[src/rtl/ps2_receiver.sv]
// PS/2 keyboard frame receiver: pin synchronisation and glitch filtering, 11-bit frame capture,
// start/parity/stop checking, make/break tracking and a stretched active-low valid strobe.
module ps2_receiver #(
  parameter int FILTER_LEN  = 8,
  parameter int TIMEOUT     = 100000,
  parameter int HOLD_CYCLES = 5000000
) (
  input  logic        clk,
  input  logic        rst,
  input  logic        ps2_clk,
  input  logic        ps2_data,
  output logic [10:0] sda_to_do,
  output logic        data_valid,
  output logic        frame_err
);

  localparam int FW = $clog2(FILTER_LEN + 1);
  localparam int TW = $clog2(TIMEOUT + 1);
  localparam int HW = $clog2(HOLD_CYCLES + 1);

  typedef enum logic [1:0] {
    S_IDLE  = 2'd0,
    S_RECV  = 2'd1,
    S_CHECK = 2'd2
  } state_t;

  function automatic logic odd_parity(input logic [8:0] v);
    return ^v;
  endfunction

  logic [1:0]    clk_sync_q, dat_sync_q;
  logic          clk_flt_q, clk_flt_d, dat_flt_q, dat_flt_d, clk_prev_q;
  logic [FW-1:0] clk_cnt_q, clk_cnt_d, dat_cnt_q, dat_cnt_d;
  state_t        state_q, state_d;
  logic [10:0]   shreg_q, shreg_d;
  logic [3:0]    bit_cnt_q, bit_cnt_d;
  logic [TW-1:0] tmo_cnt_q, tmo_cnt_d;
  logic [10:0]   sda_q, sda_d;
  logic          valid_q, valid_d, err_q, err_d, brk_q, brk_d;
  logic [HW-1:0] hold_q, hold_d;
  logic          fall_s, timeout_s, good_s;
  logic [7:0]    data_s;

  // A filtered level flips only once FILTER_LEN consecutive synced samples disagree with it
  always_comb begin
    clk_flt_d = clk_flt_q;
    clk_cnt_d = '0;
    if (clk_sync_q[1] != clk_flt_q) begin
      if (clk_cnt_q == FW'(FILTER_LEN - 1)) begin
        clk_flt_d = clk_sync_q[1];
        clk_cnt_d = '0;
      end else begin
        clk_cnt_d = clk_cnt_q + FW'(1);
      end
    end else begin
      clk_cnt_d = '0;
    end
    dat_flt_d = dat_flt_q;
    dat_cnt_d = '0;
    if (dat_sync_q[1] != dat_flt_q) begin
      if (dat_cnt_q == FW'(FILTER_LEN - 1)) begin
        dat_flt_d = dat_sync_q[1];
        dat_cnt_d = '0;
      end else begin
        dat_cnt_d = dat_cnt_q + FW'(1);
      end
    end else begin
      dat_cnt_d = '0;
    end
  end

  always_ff @(posedge clk) begin
    if (rst) begin
      clk_sync_q <= 2'b11;
      dat_sync_q <= 2'b11;
      clk_flt_q  <= 1'b1;
      dat_flt_q  <= 1'b1;
      clk_prev_q <= 1'b1;
      clk_cnt_q  <= '0;
      dat_cnt_q  <= '0;
    end else begin
      clk_sync_q <= {clk_sync_q[0], ps2_clk};
      dat_sync_q <= {dat_sync_q[0], ps2_data};
      clk_flt_q  <= clk_flt_d;
      dat_flt_q  <= dat_flt_d;
      clk_prev_q <= clk_flt_q;
      clk_cnt_q  <= clk_cnt_d;
      dat_cnt_q  <= dat_cnt_d;
    end
  end

  assign fall_s    = clk_prev_q & ~clk_flt_q;
  assign timeout_s = (state_q == S_RECV) && !fall_s && (tmo_cnt_q == TW'(TIMEOUT));
  assign data_s    = shreg_q[8:1];
  assign good_s    = ~shreg_q[0] & shreg_q[10] & odd_parity(shreg_q[9:1]);

  always_ff @(posedge clk) begin
    if (rst) begin
      state_q   <= S_IDLE;
      shreg_q   <= '0;
      bit_cnt_q <= 4'd0;
      tmo_cnt_q <= '0;
    end else begin
      state_q   <= state_d;
      shreg_q   <= shreg_d;
      bit_cnt_q <= bit_cnt_d;
      tmo_cnt_q <= tmo_cnt_d;
    end
  end

  always_comb begin
    state_d = state_q;
    case (state_q)
      S_IDLE:  if (fall_s) state_d = S_RECV; else state_d = S_IDLE;
      S_RECV: begin
        if (fall_s && bit_cnt_q == 4'd10) state_d = S_CHECK;
        else if (timeout_s)               state_d = S_IDLE;
        else                              state_d = S_RECV;
      end
      S_CHECK: state_d = S_IDLE;
      default: state_d = S_IDLE;
    endcase
  end

  // Frame capture: data enters at bit 10 so the start bit ends up in bit 0
  always_comb begin
    shreg_d   = shreg_q;
    bit_cnt_d = bit_cnt_q;
    tmo_cnt_d = tmo_cnt_q;
    case (state_q)
      S_IDLE: begin
        tmo_cnt_d = '0;
        if (fall_s) begin
          shreg_d   = {dat_flt_q, shreg_q[10:1]};
          bit_cnt_d = 4'd1;
        end else begin
          bit_cnt_d = 4'd0;
        end
      end
      S_RECV: begin
        if (fall_s) begin
          shreg_d   = {dat_flt_q, shreg_q[10:1]};
          bit_cnt_d = bit_cnt_q + 4'd1;
          tmo_cnt_d = '0;
        end else if (timeout_s) begin
          bit_cnt_d = 4'd0;
          tmo_cnt_d = '0;
        end else begin
          tmo_cnt_d = tmo_cnt_q + TW'(1);
        end
      end
      default: begin
        bit_cnt_d = 4'd0;
        tmo_cnt_d = '0;
      end
    endcase
  end

  // Frame decode and hold stretching; a decode outcome overrides the running hold countdown
  always_comb begin
    sda_d   = sda_q;
    valid_d = valid_q;
    err_d   = timeout_s;
    brk_d   = brk_q;
    hold_d  = hold_q;
    if (!valid_q) begin
      if (hold_q == HW'(1)) begin
        valid_d = 1'b1;
        hold_d  = '0;
      end else begin
        hold_d  = hold_q - HW'(1);
      end
    end else begin
      hold_d = '0;
    end
    if (state_q == S_CHECK) begin
      if (!good_s) begin
        err_d = 1'b1;
        brk_d = 1'b0;
      end else if (data_s == 8'hE0) begin
        brk_d = brk_q;
      end else if (data_s == 8'hF0) begin
        brk_d = 1'b1;
      end else if (brk_q) begin
        brk_d = 1'b0;
        if (data_s == sda_q[8:1] && !valid_q) begin
          valid_d = 1'b1;
          hold_d  = '0;
        end else begin
          valid_d = valid_d;
        end
      end else begin
        sda_d   = shreg_q;
        valid_d = 1'b0;
        hold_d  = HW'(HOLD_CYCLES);
      end
    end else begin
      brk_d = brk_q;
    end
  end

  always_ff @(posedge clk) begin
    if (rst) begin
      sda_q   <= '0;
      valid_q <= 1'b1;
      err_q   <= 1'b0;
      brk_q   <= 1'b0;
      hold_q  <= '0;
    end else begin
      sda_q   <= sda_d;
      valid_q <= valid_d;
      err_q   <= err_d;
      brk_q   <= brk_d;
      hold_q  <= hold_d;
    end
  end

  assign sda_to_do  = sda_q;
  assign data_valid = valid_q;
  assign frame_err  = err_q;

endmodule

[config.mk]
export PLATFORM = ihp-sg13g2
export DESIGN_NAME = ps2_receiver
export DESIGN_NICKNAME = d
export VERILOG_FILES = /design/src/rtl/ps2_receiver.sv
export SDC_FILE = /design/constraint.sdc
export NUM_CORES = 1
export LEC_CHECK = 0
export ABC_AREA = 0
export BUFFER_PORTS_ARGS = -buffer_cell sg13g2_buf_2
export CORE_AREA = 24 24 154 125
export CTS_CLUSTER_SIZE = 8
export DETAILED_ROUTE_END_ITERATION = 6
export DIE_AREA = 0 0 178 149
export GPL_TIMING_DRIVEN = 0
export PLACE_DENSITY = 0.8
export SETUP_SLACK_MARGIN = 0.15
export SLEW_MARGIN = 30
export SYNTH_ARGS = -nofsm -noshare
export SYNTH_HDL_FRONTEND = slang
export SYNTH_SLANG_ARGS = --single-unit
[constraint.sdc]
create_clock -name clk -period 2 [get_ports clk]
set_input_delay 0.3 -clock clk [delete_from_list [all_inputs] [get_ports clk]]
set_output_delay 0.3 -clock clk [all_outputs]
set_load 0.005 [all_outputs]
[ihp-sg13g2_excerpts/config.mk]
# Some lines of ihp-sg13g2/config.mk
# A value set with ?= is a default, which the design's own settings replace.
export DONT_USE_CELLS += \
sg13g2_lgcp_1 \
sg13g2_sighold \
sg13g2_slgcp_1 \
sg13g2_dfrbp_2
export CORE_MARGIN ?= 17.5
export PLACE_DENSITY ?= 0.65
export MIN_ROUTING_LAYER    ?= Metal2
export MAX_ROUTING_LAYER    ?= Metal5
[ihp-sg13g2_excerpts/tech.lef]
# Some lines of ihp-sg13g2/lef/sg13g2_tech.lef
LAYER Metal2
  TYPE ROUTING ;
  DIRECTION VERTICAL ;
  PITCH 0.48 ;
  WIDTH 0.20 ;
END Metal2
LAYER Metal3
  TYPE ROUTING ;
  DIRECTION HORIZONTAL ;
  PITCH 0.42 ;
  WIDTH 0.20 ;
END Metal3
LAYER Metal4
  TYPE ROUTING ;
  DIRECTION VERTICAL ;
  PITCH 0.48 ;
  WIDTH 0.20 ;
END Metal4
LAYER Metal5
  TYPE ROUTING ;
  DIRECTION HORIZONTAL ;
  PITCH 0.42 ;
  WIDTH 0.20 ;
END Metal5
# Some lines of ihp-sg13g2/lef/sg13g2_stdcell.lef
SITE CoreSite
  CLASS CORE ;
  SIZE 0.48 BY 3.78 ;
END CoreSite
[ihp-sg13g2_excerpts/setRC.tcl]
# Some lines of ihp-sg13g2/setRC.tcl
# Resistance in kohm and capacitance in pF, per um of wire. Final timing uses extracted values instead.
set_layer_rc -layer Metal2 -resistance 2.53519E-03 -capacitance 1.69121E-04
set_layer_rc -layer Metal3 -resistance 1.54329E-03 -capacitance 1.82832E-04
set_layer_rc -layer Metal4 -resistance 6.31424E-04 -capacitance 1.66454E-04
set_layer_rc -layer Metal5 -resistance 6.84051E-04 -capacitance 8.57431E-05
set_wire_rc -signal -resistance 2.07259E-03 -capacitance 1.73072E-04
set_wire_rc -clock -resistance 2.48603E-03 -capacitance 1.44812E-04
[ihp-sg13g2_excerpts/cells.lib]
/* Parts of the Liberty data used for synthesis and timing (excerpt, values as in the source). It
   holds, for a selection of cell families, the type with the most instances after synthesis (run
   1). It also covers part of the worst setup path after synthesis (run 1). Some of that path's arcs
   have their delay table, with only the index points near the path's slews and loads. Where several
   tables fit an arc's edges, the slowest sets its delay; tables that set no delay on this path are
   left out. Further tables are examples, with their first few index points only. Other cells,
   attributes and tables are omitted. */
/* ihp-sg13g2/lib/sg13g2_stdcell_typ_1p20V_25C.lib */
library (sg13g2_stdcell_typ_1p20V_25C) {
  delay_model : table_lookup;
  capacitive_load_unit (1,pf);
  leakage_power_unit : "1pW";
  time_unit : "1ns";
  voltage_unit : "1V";
  nom_temperature : 25;
  nom_voltage : 1.2;
  operating_conditions (sg13g2_stdcell_typ_1p20V_25C) {
    process : 1;
    temperature : 25;
    voltage : 1.2;
  }
  power_lut_template (POWER_7x7ds1) {
    variable_1 : input_transition_time;
    variable_2 : total_output_net_capacitance;
  }
  lu_table_template (TIMING_DELAY_7x7ds1) {
    variable_1 : input_net_transition;
    variable_2 : total_output_net_capacitance;
  }
  power_lut_template (passive_POWER_7x1ds1) {
    variable_1 : input_transition_time;
  }
  cell (sg13g2_a21oi_1) {
    area : 9.072;
    pin (Y) {
      direction : "output";
      function : "!((A1*A2)+B1)";
      timing () {
        related_pin : "B1";
        timing_sense : negative_unate;
        timing_type : combinational;
        when : "(A1 * !A2)";
        cell_fall (TIMING_DELAY_7x7ds1) {
          index_1 ("0.0186, 0.0966");
          index_2 ("0.001, 0.0234");
          values ( \
            "0.0222611, 0.0743531", \
            "0.0440485, 0.120523" \
          );
        }
      }
    }
    pin (A1) {
      direction : "input";
      capacitance : 0.00301392;
    }
    pin (A2) {
      direction : "input";
      capacitance : 0.00304949;
    }
    pin (B1) {
      direction : "input";
      capacitance : 0.00287829;
    }
  }
  cell (sg13g2_buf_8) {
    area : 23.5872;
    pin (X) {
      direction : "output";
      function : "A";
      timing () {
        related_pin : "A";
        timing_sense : positive_unate;
        timing_type : combinational;
        cell_rise (TIMING_DELAY_7x7ds1) {
          index_1 ("0.174, 0.3294, 0.6408");
          index_2 ("0.001, 0.1872");
          values ( \
            "0.118276, 0.194256", \
            "0.153844, 0.234287", \
            "0.202884, 0.292883" \
          );
        }
      }
    }
    pin (A) {
      direction : "input";
      capacitance : 0.00856578;
    }
  }
  cell (sg13g2_dfrbpq_1) {
    area : 48.9888;
    cell_leakage_power : 510.516;
    pin (Q) {
      direction : "output";
      function : "IQ";
      timing () {
        related_pin : "CLK";
        timing_sense : non_unate;
        timing_type : rising_edge;
        cell_rise (TIMING_DELAY_7x7ds1) {
          index_1 ("0.0186, 0.0966");
          index_2 ("0.001, 0.0234");
          values ( \
            "0.156312, 0.221556", \
            "0.193883, 0.259702" \
          );
        }
      }
    }
    pin (CLK) {
      direction : "input";
      capacitance : 0.00276968;
      internal_power () {
        rise_power (passive_POWER_7x1ds1) {
          index_1 ("0.0186, 0.0966");
          values ( \
            "0.0110468, 0.0106605" \
          );
        }
      }
    }
    pin (D) {
      direction : "input";
      capacitance : 0.00141962;
    }
    pin (RESET_B) {
      direction : "input";
      capacitance : 0.00508666;
    }
    ff (IQ,IQN) {
      clear : "RESET_B'";
      clocked_on : "CLK";
      next_state : "D";
    }
  }
  cell (sg13g2_mux2_2) {
    area : 19.9584;
    pin (X) {
      direction : "output";
      function : "(!S*A0)+(S*A1)";
      timing () {
        related_pin : "S";
        timing_sense : negative_unate;
        timing_type : combinational;
        when : "(A0 * !A1)";
        cell_fall (TIMING_DELAY_7x7ds1) {
          index_1 ("0.0966, 0.174, 0.3294");
          index_2 ("0.001, 0.0468");
          values ( \
            "0.193317, 0.272163", \
            "0.214624, 0.293276", \
            "0.245266, 0.323874" \
          );
        }
      }
    }
    pin (A0) {
      direction : "input";
      capacitance : 0.00277208;
    }
    pin (A1) {
      direction : "input";
      capacitance : 0.00287527;
    }
    pin (S) {
      direction : "input";
      capacitance : 0.00504218;
    }
  }
  cell (sg13g2_nand2_1) {
    area : 7.2576;
    cell_leakage_power : 81.2456;
    pin (Y) {
      direction : "output";
      function : "!(A*B)";
    }
    pin (A) {
      direction : "input";
      capacitance : 0.00288593;
    }
    pin (B) {
      direction : "input";
      capacitance : 0.00297812;
    }
  }
  cell (sg13g2_nor2_1) {
    area : 7.2576;
    cell_leakage_power : 82.9235;
    pin (Y) {
      direction : "output";
      function : "!(A+B)";
    }
    pin (A) {
      direction : "input";
      capacitance : 0.00304068;
    }
    pin (B) {
      direction : "input";
      capacitance : 0.00291906;
    }
  }
  cell (sg13g2_xnor2_1) {
    area : 14.5152;
    cell_leakage_power : 194.767;
    pin (Y) {
      direction : "output";
      function : "!(A^B)";
      timing () {
        related_pin : "B";
        timing_sense : non_unate;
        timing_type : combinational;
        cell_rise (TIMING_DELAY_7x7ds1) {
          index_1 ("0.0186, 0.0966");
          index_2 ("0.001, 0.0234, 0.039");
          values ( \
            "0.04714, 0.18021, 0.270233", \
            "0.0754391, 0.216223, 0.306536" \
          );
        }
      }
      internal_power () {
        related_pin : "B";
        rise_power (POWER_7x7ds1) {
          index_1 ("0.0186, 0.0966");
          index_2 ("0.001, 0.0234");
          values ( \
            "0.00795466, 0.0079216", \
            "0.00761747, 0.00777512" \
          );
        }
      }
    }
    pin (A) {
      direction : "input";
      capacitance : 0.00562179;
    }
    pin (B) {
      direction : "input";
      capacitance : 0.00508831;
    }
  }
}
Use of the excerpt's cells after synthesis (run 1)
{"cell": "dfrbpq_1", "n": 86, "total_area_um2": 4213.0}
{"cell": "nor2_1", "n": 50, "total_area_um2": 362.9}
{"cell": "nand2_1", "n": 40, "total_area_um2": 290.3}
{"cell": "xnor2_1", "n": 32, "total_area_um2": 464.5}
{"cell": "a21oi_1", "n": 24, "total_area_um2": 217.7}
{"cell": "mux2_2", "n": 2, "total_area_um2": 39.9}
{"cell": "buf_8", "n": 1, "total_area_um2": 23.6}
{"cell": "types not in the excerpt (26)", "n": 168, "total_area_um2": 1848.8}
{"cell": "total", "n": 403, "total_area_um2": 7460.8}

Cell delays on the worst setup path before layout (run 1)
Ideal clock, no wire load.
{"block": "synth_path_start", "path_type": "reg2reg", "launch_clk_at_ns": 0.0000}
{"cell": "dfrbpq_1", "arc": "CLK -> Q", "edge_in_out": "rise -> rise", "input_transition_ns": 0.0000, "fanout": 6, "output_load_pF": 0.0225, "arc_delay_ns": 0.2099}
{"cell": "xnor2_1", "arc": "A -> Y", "edge_in_out": "rise -> rise", "input_transition_ns": 0.0998, "fanout": 1, "output_load_pF": 0.0056, "arc_delay_ns": 0.1191}
{"cell": "xnor2_1", "arc": "A -> Y", "edge_in_out": "rise -> rise", "input_transition_ns": 0.0879, "fanout": 1, "output_load_pF": 0.0051, "arc_delay_ns": 0.1131}
{"cell": "xnor2_1", "arc": "B -> Y", "edge_in_out": "rise -> rise", "input_transition_ns": 0.0817, "fanout": 3, "output_load_pF": 0.0158, "arc_delay_ns": 0.1623}
{"cell": "mux2_2", "arc": "S -> X", "edge_in_out": "rise -> fall", "input_transition_ns": 0.1633, "fanout": 4, "output_load_pF": 0.0117, "arc_delay_ns": 0.2301}
{"cell": "o21ai_1", "arc": "A1 -> Y", "edge_in_out": "fall -> rise", "input_transition_ns": 0.0503, "fanout": 6, "output_load_pF": 0.0234, "arc_delay_ns": 0.2372}
{"cell": "buf_8", "arc": "A -> X", "edge_in_out": "rise -> rise", "input_transition_ns": 0.2625, "fanout": 10, "output_load_pF": 0.0300, "arc_delay_ns": 0.1508}
{"cell": "a21oi_1", "arc": "B1 -> Y", "edge_in_out": "rise -> fall", "input_transition_ns": 0.0394, "fanout": 1, "output_load_pF": 0.0014, "arc_delay_ns": 0.0292}
{"block": "synth_capture", "t_arrival_ns": 1.2517, "t_required_ns": 1.8765, "slack_ns": 0.6248}

==> reports/metrics.yaml, run 1 <==
sta:
  finalClockSkew_ps: 4.87
  rsz0062_at_grt: "no"
  fin_ws_ps: 354
  relSlewSlack_pct: 87.2
  min_period_over_period_pct: 82.3
  report.final.hold_viol_count: 0
  drv_fanout: 1
  tightest_slew_ps: 321
  holdWs_ps: 132
  tns_ps: 0
  setup_viol: 0
  finalCriticalPeriod_ps: 1650
  drv_slew: 0
  clock.fmax_mhz: 607
global_routing:
  grt_start_max_net_pins: 17
  grt_pass1_wl_um: 17800
  track_usage_pct: 5.84
  grt_pass1_vias: 2983
  gr-total-overflow: 0
  antenna_found_initial: 0
final_layout:
  final_layout_size_suffix_gt1_share_pct: 8.59
  n_fill_cell: 592
  antenna_cells: 0
  synthToLayoutAreaGrowth_pct: 18.0
  nNetsFinal: 543
  finish.instance_area_sq_mm: 0.00880
critical_path:
  required_ps: 2210
  cp_max_fo: 8
  slowest_delay_ps: 230
  cp_cell_sequence: "or4_1, nor4_2, a21oi_2, nand2b_1, buf_2, buf_1, buf_2, buf_1, nor2_1"
  worstPathArrival_ps: 1860
  r2r-start: "tmo_cnt_q[11]"
  r2r_slack_ps: 350
  timing.critical_path.from: "tmo_cnt_q[11]"
  path_class: "flip-flop to flip-flop"
  worstSetupEndpointType: "flip-flop"
  startpoint_type: "flip-flop"
  crit_slowest_cell: "or4_1"
route:
  drc: 0
  dr_total_vias: 2944
  initialDrtViolationCount: 172
  drt_pass1_iterations: 4
  antenna_left: 0
  finalWirelength_um: 10700
  wl_per_cell_um: 19.5
  via_per_inst: 5.38
yosys:
  ys_ff_latch: 86
  avgSynthCellArea_sq_um: 18.5
  ys_types: 33
  synth_area_sq_mm: 0.00746
  ys_seq_area_share_pct: 56.5
  yosysWarnings: 1
  synthFlopType: "dfrbpq_1"
  synthCells: 403
pwr:
  finalPower_mw: 4.01
  power.density_mw_per_mm2: 455
  p_leak_nw: 290
  vdd_drop_max_mv: 4.01
placement:
  port_buffers: 16
  place_congestion: 0.474
  dpl_worst_slack_ps: 134
  dpl-instance-area_sq_mm: 0.00830
  place_hpwl_um: 8050
clock_network:
  clk_pin_slew_ps: 30
  numCtsBuffers: 17
  cts.sinks: 86
  cts_buffer_depth: 2
  insertion_delay_ps: 340
  htreeDepth: 4
  ctsHoldBuffers: 0
  cts_tree: "built"
  cts_root_buf: "buf_4"
die:
  dieHeight_um: 149
  ioPinCount: 17
  rows: 26
  die_w_um: 178
  taps: 0
  dieArea_sq_mm: 0.0265
  start_util_pct: 58.6
  core_sq_mm: 0.0127
worst_hold_path:
  hp-class: "input port to flip-flop"
  hp-start: "ps2_data"
run:
  drv_cap: 0
run_status:
  status: "finished, violations left"
  violations: "fanout limit"
-- Yosys cell counts, drive strengths merged, types with 8 or more instances --
cell     n  area [sq um]
xor2    23           334
dfrbpq  86          4210
xnor2   32           464
nor2b   15           140
nor4     8          98.0
a21oi   24           218
nand2b  10          90.7
nand2   40           290
nand4    9          98.0
o21ai   17           154
buf     14           132
or2     10          90.7
nand3   10          90.7
mux2    13           240
nor2    50           363
nor3     9          81.6
-- path summary, 6_finish.rpt --
kind | endpoint | depth (start not counted)
worst max-delay path | tmo_cnt_q[16] | 9
worst min-delay path | dat_sync_q[0] | 2
worst max register to register | tmo_cnt_q[16] | 9
worst min register to register | dat_cnt_q[3] | 2
-- flip-flops by register name (all words and copies together), names as in the netlist --
name        flops
sda_to_do      11
clk_cnt_q       4
dat_flt_q       1
clk_prev_q      1
brk_q           1
dat_sync_q      2
frame_err       1
data_valid      1
dat_cnt_q       4
clk_sync_q      2
clk_flt_q       1
hold_q         23
shreg_q        11
state_q         2
tmo_cnt_q      17
bit_cnt_q       4
-- area by class of cell --
class                           count  area [sq um]  share of cell area [%]
Inverter                            6          32.7                   0.371
Clock buffer                       17           392                    4.45
Timing Repair Buffer               32           263                    2.99
Tie cell                           86           624                    7.09
Sequential cell                    86          4210                    47.9
Buffer                             14           132                    1.50
Clock inverter                     10          54.4                   0.618
Multi-Input combinational cell    296          3090                    35.1
-- through the flow --
stage                     std cells  util [%]
after floorplan                 488         -
after global placement          504      64.6
after detailed placement        515      65.2
after CTS                       542      68.7
after global routing            547      69.1
final                           547      69.1
-- routing by layer --
metal	track usage (%)	wire [um]	vias to the layer above
Metal3	8.75	4380	52
Metal1	-	-	1614
Metal5	0	0	-
Metal2	15.3	6050	1278
Metal4	0.0519	223	0
-- where the power goes --
| group | internal (mW) | switching (mW) |
|---|---|---|
| clock network | 0.618 | 0.436 |
| logic | 0.239 | 0.282 |
| registers | 2.40 | 0.0332 |
-- critical path, delay by kind of cell, from the launching register on --
family	cells	cell delay (ps)
AND/OR/NAND/NOR	4	600
flip-flops	1	210
AO/OA/AOI/OAI	1	160
buffers and inverters	4	550
-- layout by cell type (no fill, tap or decap), types with 17 or more instances in the layout --
cell type and count:
buf_8 17, o21ai_1 17, dfrbpq_1 86, nand2_1 40, a21oi_1 23, buf_1 23
xnor2_1 32, xor2_1 23, tiehi 86, nor2_1 50, buf_2 21
-- what timing repair did --
| item | 4_1_cts | 5_1_grt |
|---|---|---|
| pin swaps | 0 | 1 |
| setup endpoints to repair | 4 | 16 |
| resized for setup | 1 | 1 |
| setup buffers | 0 | 5 |
-- logic make-up after synthesis --
group	Yosys count	share of synthesized area, %
simple gates	184	21.8
flops	86	56.5
xor+xnor	55	10.7
compound gates	44	5.47
buf+inv	20	2.21
mux	13	3.21
other cells	1	0.0973
No activity file was read; power rests on OpenSTA's default activity.
==> inputs of run 2 (changes only) <==
CORE_AREA = 24 24 161 130   (was 24 24 154 125)
DIE_AREA = 0 0 185 154   (was 0 0 178 149)
PLACE_DENSITY = 0.76   (was 0.8)
clock period = 1.3 ns   (was 2 ns; I/O delays follow)
==> run 2 against run 1 <==
Effect of this change: the flow finishes with violations (fanout limit, setup timing); cell count grew 9.0%; sequential power grew 54%; clock-buffer cell count grew 5; hold slack lost 13 ps; wire length grew 11%; via count grew 7.6%; cell area grew 11%; largest power group unchanged.
==> reports/metrics.yaml, run 2 (synthesis results as in run 1) <==
run_status:
  status: "finished, violations left"
  violations: "fanout limit, setup timing"
die:
  taps: 0
  die_w_um: 185
  dieHeight_um: 154
  dieArea_sq_mm: 0.0285
  ioPinCount: 17
  rows: 27
  core_sq_mm: 0.0140
  start_util_pct: 53.4
placement:
  port_buffers: 16
  place_hpwl_um: 7620
  dp.cells: 515
  place_congestion: 0.471
final_layout:
  fin_util_pct: 69.9
  antenna_cells: 0
  final_common_cell: "tiehi"
  synthToLayoutAreaGrowth_pct: 30.8
  n_fill_cell: 623
  top_register: "hold_q"
  nNetsFinal: 587
  mostFrequentLayoutCells: "tiehi, dfrbpq_1, buf_1, nand2_1, xnor2_1"
  final_layout_size_suffix_gt1_share_pct: 20.0
  largest_reg_flops: 23
  fin_cells: 596
  reg_top3: "hold_q: 23 flops, tmo_cnt_q: 17 flops"
sta:
  report.final.hold_viol_count: 0
  drv_slew: 0
  rsz0062_at_grt: "yes"
  tightest_slew_ps: 265
  relSlewSlack_pct: 89.4
  min_period_over_period_pct: 108
  fin_ws_ps: -99.3
  finalCriticalPeriod_ps: 1400
  finalClockSkew_ps: 5.77
  drv_fanout: 1
  clock.fmax_mhz: 715
  setup_viol: 35
pwr:
  vdd_drop_max_mv: 7.82
  power.density_mw_per_mm2: 648
  p_leak_nw: 326
  finalPower_mw: 6.32
clock_network:
  clk_pin_slew_ps: 40
  cts_buffer_depth: 2
  htreeDepth: 4
  cts_tree: "built"
  cts.sinks: 86
  cts_root_buf: "buf_4"
  insertion_delay_ps: 340
  numCtsBuffers: 17
critical_path:
  worstPathArrival_ps: 1610
  reg2regPathDepth: 8
  startpoint_type: "flip-flop"
  worstSetupEndpointType: "flip-flop"
  r2r-start: "shreg_q[1]"
  reg2reg_to: "sda_to_do[2]"
  path_class: "flip-flop to flip-flop"
  cp_max_fo: 4
  r2r_slack_ps: -100
  required_ps: 1510
global_routing:
  grt_start_max_net_pins: 17
  track_usage_pct: 5.65
  antenna_found_initial: 0
  grt_pass1_wl_um: 18800
  grt_pass1_vias: 3178
  gr-total-overflow: 0
route:
  via_per_inst: 5.31
  dr_total_vias: 3167
  finalWirelength_um: 11800
  antenna_left: 0
  wl_per_cell_um: 19.8
  drt_pass1_iterations: 4
  drc: 0
  initialDrtViolationCount: 168
run:
  drv_cap: 0
worst_hold_path:
  hold_path_end: "state_q[1]"
  hp-start: "rst"
  hp-class: "input port to flip-flop"
  whs_path_depth: 3
run 2: cell count changes in the layout (fill, tap and decap cells not counted), moves of 3 or more:
cell,before,now
buf_1,23,51
nor2_1,50,23
nor2_2,0,27
dfrbpq_1,86,73
dfrbpq_2,0,13
buf_8,17,25
buf_16,0,6
buf_2,21,24
nand2_1,40,37
nand2_2,0,3
nor2b_1,14,11
nor2b_2,1,4
nor4_1,6,3
nor4_2,2,5
run 2: per-stage QoR:
| stage | setup TNS (ps) | area, sq um | setup slack (ps) | hold slack, ps |
|---|---|---|---|---|
| floorplan | -392 | 8130 | -40.4 | 250 |
| finish | -2570 | 9760 | -99.3 | 119 |
| global placement | -4180 | 8280 | -256 | 258 |
| CTS | -1480 | 9500 | -63.3 | 12.3 |
| detailed placement | -12320 | 8360 | -483 | 267 |
| global route | -7000 | 9760 | -208 | 109 |
run 2: area by class of cell:
type	count	area, sq um	share of cell area (%)
Sequential cell	86	4240	43.4
Multi-Input combinational cell	296	3270	33.5
Timing Repair Buffer	76	911	9.34
Tie cell	86	624	6.40
Clock buffer	22	428	4.39
Buffer	14	201	2.06
Clock inverter	10	54.4	0.558
Inverter	6	32.7	0.335
run 2: worst max path at each step:
stage	slack [ps]	from	end	cells past startpoint
CTS	-60	shreg_q[1]	hold_q[19]	8
floorplan	-40	shreg_q[6]	hold_q[17]	7
finish	-100	shreg_q[1]	sda_to_do[2]	8
global placement	-260	shreg_q[6]	hold_q[17]	7
detailed placement	-480	shreg_q[4]	hold_q[4]	8
global route	-210	shreg_q[1]	sda_to_do[4]	8
run 2: worst max-delay path, cell delays in order, from the launching register on:
cell and delay (ps):
dfrbpq_2 210, xor2_1 160, xnor2_1 180, nand4_1 150, mux2_1 170, buf_8 100, buf_8 70, mux2_1 130
nor2b_2 110
run 2: where the power goes:
group | total (mW) | switching [mW] | internal (mW)
combinational | 0.886 | 0.484 | 0.402
sequential | 3.75 | 0.0554 | 3.69
clock | 1.69 | 0.696 | 0.994
total | 6.32 | 1.24 | 5.09
run 2: what timing repair did:
action                                  4_1_cts  5_1_grt
endpoints found under the hold margin         0        2
endpoints found under the setup margin       55       64
pin swaps                                    39       20
hold buffers                                  0        2
setup buffers                                33       14
resized for setup                            63       20
run 2: per-layer routing:
| layer | global-route usage (%) | routed length, um | vias to the layer above |
|---|---|---|---|
| Metal5 | 0 | 11 | - |
| Metal4 | 0.0314 | 255 | 2 |
| Metal3 | 8.87 | 4730 | 63 |
| Metal2 | 14.3 | 6790 | 1386 |
| Metal1 | - | - | 1716 |
==> inputs of run 3 (changes only) <==
RECOVER_POWER = 25   (was unset)
==> run 3 against run 2 <==
Effect of this change: sequential share of layout area barely moved; clock-buffer cell count did not move; utilization barely moved; via count barely moved; global-route usage did not move; cell count did not move; highest routed layer unchanged; wire length barely moved; combinational power barely moved; sequential power barely moved; first-iteration DRC count fell by 0.60%; the run still ends with fanout limit, setup timing unresolved.
==> reports/metrics.yaml, run 3 (synthesis results as in run 1) <==
clock_network:
  clk_pin_slew_ps: 40
  insertion_delay_ps: 340
  cts_root_buf: "buf_4"
  cts_buffer_depth: 2
  numCtsBuffers: 17
  cts.sinks: 86
  htreeDepth: 4
  cts_tree: "built"
final_layout:
  final_common_cell: "tiehi"
  finish.instance_area_sq_mm: 0.00975
  antenna_cells: 0
  reg_top3: "hold_q: 23 flops, tmo_cnt_q: 17 flops"
  largest_reg_flops: 23
  fin_cells: 596
  mostFrequentLayoutCells: "tiehi, dfrbpq_1, buf_1, nand2_1, xnor2_1"
  final_layout_size_suffix_gt1_share_pct: 19.8
  synthToLayoutAreaGrowth_pct: 30.7
  nNetsFinal: 587
  top_register: "hold_q"
critical_path:
  reg2reg_to: "sda_to_do[2]"
  worstSetupEndpointType: "flip-flop"
  reg2regPathDepth: 8
  cp_max_fo: 4
  required_ps: 1510
  startpoint_type: "flip-flop"
  path_class: "flip-flop to flip-flop"
  r2r_slack_ps: -100
  r2r-start: "shreg_q[1]"
  worstPathArrival_ps: 1610
sta:
  drv_fanout: 1
  report.final.hold_viol_count: 0
  relSlewSlack_pct: 89.4
  holdWs_ps: 160
  finalCriticalPeriod_ps: 1400
  min_period_over_period_pct: 108
  tns_ps: -2570
  setup_viol: 35
  tightest_slew_ps: 265
  rsz0062_at_grt: "yes"
  drv_slew: 0
  fin_ws_ps: -99.3
  clock.fmax_mhz: 715
  finalClockSkew_ps: 5.76
route:
  drt_pass1_iterations: 4
  via_per_inst: 5.32
  wl_per_cell_um: 19.8
  route.metal4.wl_um: 252
  drc: 0
  drt-metal2-wl_um: 6790
  dr_total_vias: 3168
  finalWirelength_um: 11800
  metal3WireLength_um: 4730
  initialDrtViolationCount: 167
  antenna_left: 0
global_routing:
  gr-total-overflow: 0
  antenna_found_initial: 0
  grt_pass1_vias: 3178
  track_usage_pct: 5.65
  grt_pass1_wl_um: 18800
  grt_start_max_net_pins: 17
die:
  die_w_um: 185
  rows: 27
  start_util_pct: 53.4
  dieArea_sq_mm: 0.0285
  core_sq_mm: 0.0140
  ioPinCount: 17
  taps: 0
  dieHeight_um: 154
placement:
  place_hpwl_um: 7620
  dpl-instance-area_sq_mm: 0.00836
  port_buffers: 16
  dpl_worst_slack_ps: -483
  place_congestion: 0.471
  dp.cells: 515
run_status:
  violations: "fanout limit, setup timing"
  status: "finished, violations left"
worst_hold_path:
  whs_path_depth: 3
  hold_path_end: "state_q[1]"
  hp-start: "rst"
  hp-class: "input port to flip-flop"
run:
  drv_cap: 0
pwr:
  p_leak_nw: 326
  vdd_drop_max_mv: 7.82
  power.density_mw_per_mm2: 648
==> run 3: cell count changes in the layout (fill, tap and decap cells not counted) <==
cell	previous run	this run
buf_2	24	23
buf_1	51	52
==> run 3: worst max path at each step <==
stage | startpoint | cells past startpoint | slack [ps] | endpoint
global placement | shreg_q[6] | 7 | -260 | hold_q[17]
global route | shreg_q[1] | 8 | -210 | sda_to_do[4]
finish | shreg_q[1] | 8 | -100 | sda_to_do[2]
detailed placement | shreg_q[4] | 8 | -480 | hold_q[4]
CTS | shreg_q[1] | 8 | -60 | hold_q[19]
floorplan | shreg_q[6] | 7 | -40 | hold_q[17]
==> run 3: critical path: stages (launching register included) <==
cell and delay (ps):
dfrbpq_2 210, xor2_1 160, xnor2_1 180, nand4_1 150, mux2_1 170, buf_8 100, buf_8 70, mux2_1 130
nor2b_2 110
==> run 3: what timing repair did <==
| action | in CTS | in global routing |
|---|---|---|
| pin swaps | 39 | 20 |
| hold buffers | 0 | 2 |
| hold endpoints to repair | 0 | 2 |
| setup buffers | 33 | 14 |
| gates resized for setup | 63 | 20 |
| setup endpoints to repair | 55 | 64 |
==> run 3: report_power, final <==
| group | switching, mW | total [mW] | internal (mW) |
|---|---|---|---|
| Clock | 0.696 | 1.69 | 0.994 |
| Combinational | 0.484 | 0.885 | 0.401 |
| Sequential | 0.0554 | 3.75 | 3.69 |
| Total | 1.24 | 6.32 | 5.09 |
==> run 3: final cells by class <==
type                       count  area (sq um)
buffer                        14           201
clock buffer                  22           428
inverter                       6          32.7
fill                         623          4210
timing repair buffer          76           909
sequential                    86          4240
clock inverter                10          54.4
multi-input combinational    296          3270
tie                           86           624
==> run 3: metal layers <==
layer / part of all wire [%] / vias up / GRT usage (%)
Metal5: 0.093 / - / 0
Metal4: 2.1 / 2 / 0.0314
Metal3: 40 / 63 / 8.87
Metal2: 58 / 1387 / 14.3
Metal1: - / 1716 / -
==> run 3: metrics by stage <==
stage,total power [mW],util (%)
2_1_floorplan,4.43,-
3_3_place_gp,4.54,59.3
3_5_place_dp,4.57,59.9
4_1_cts,6.34,68.0
5_1_grt,6.57,69.9
6_report,6.32,69.9
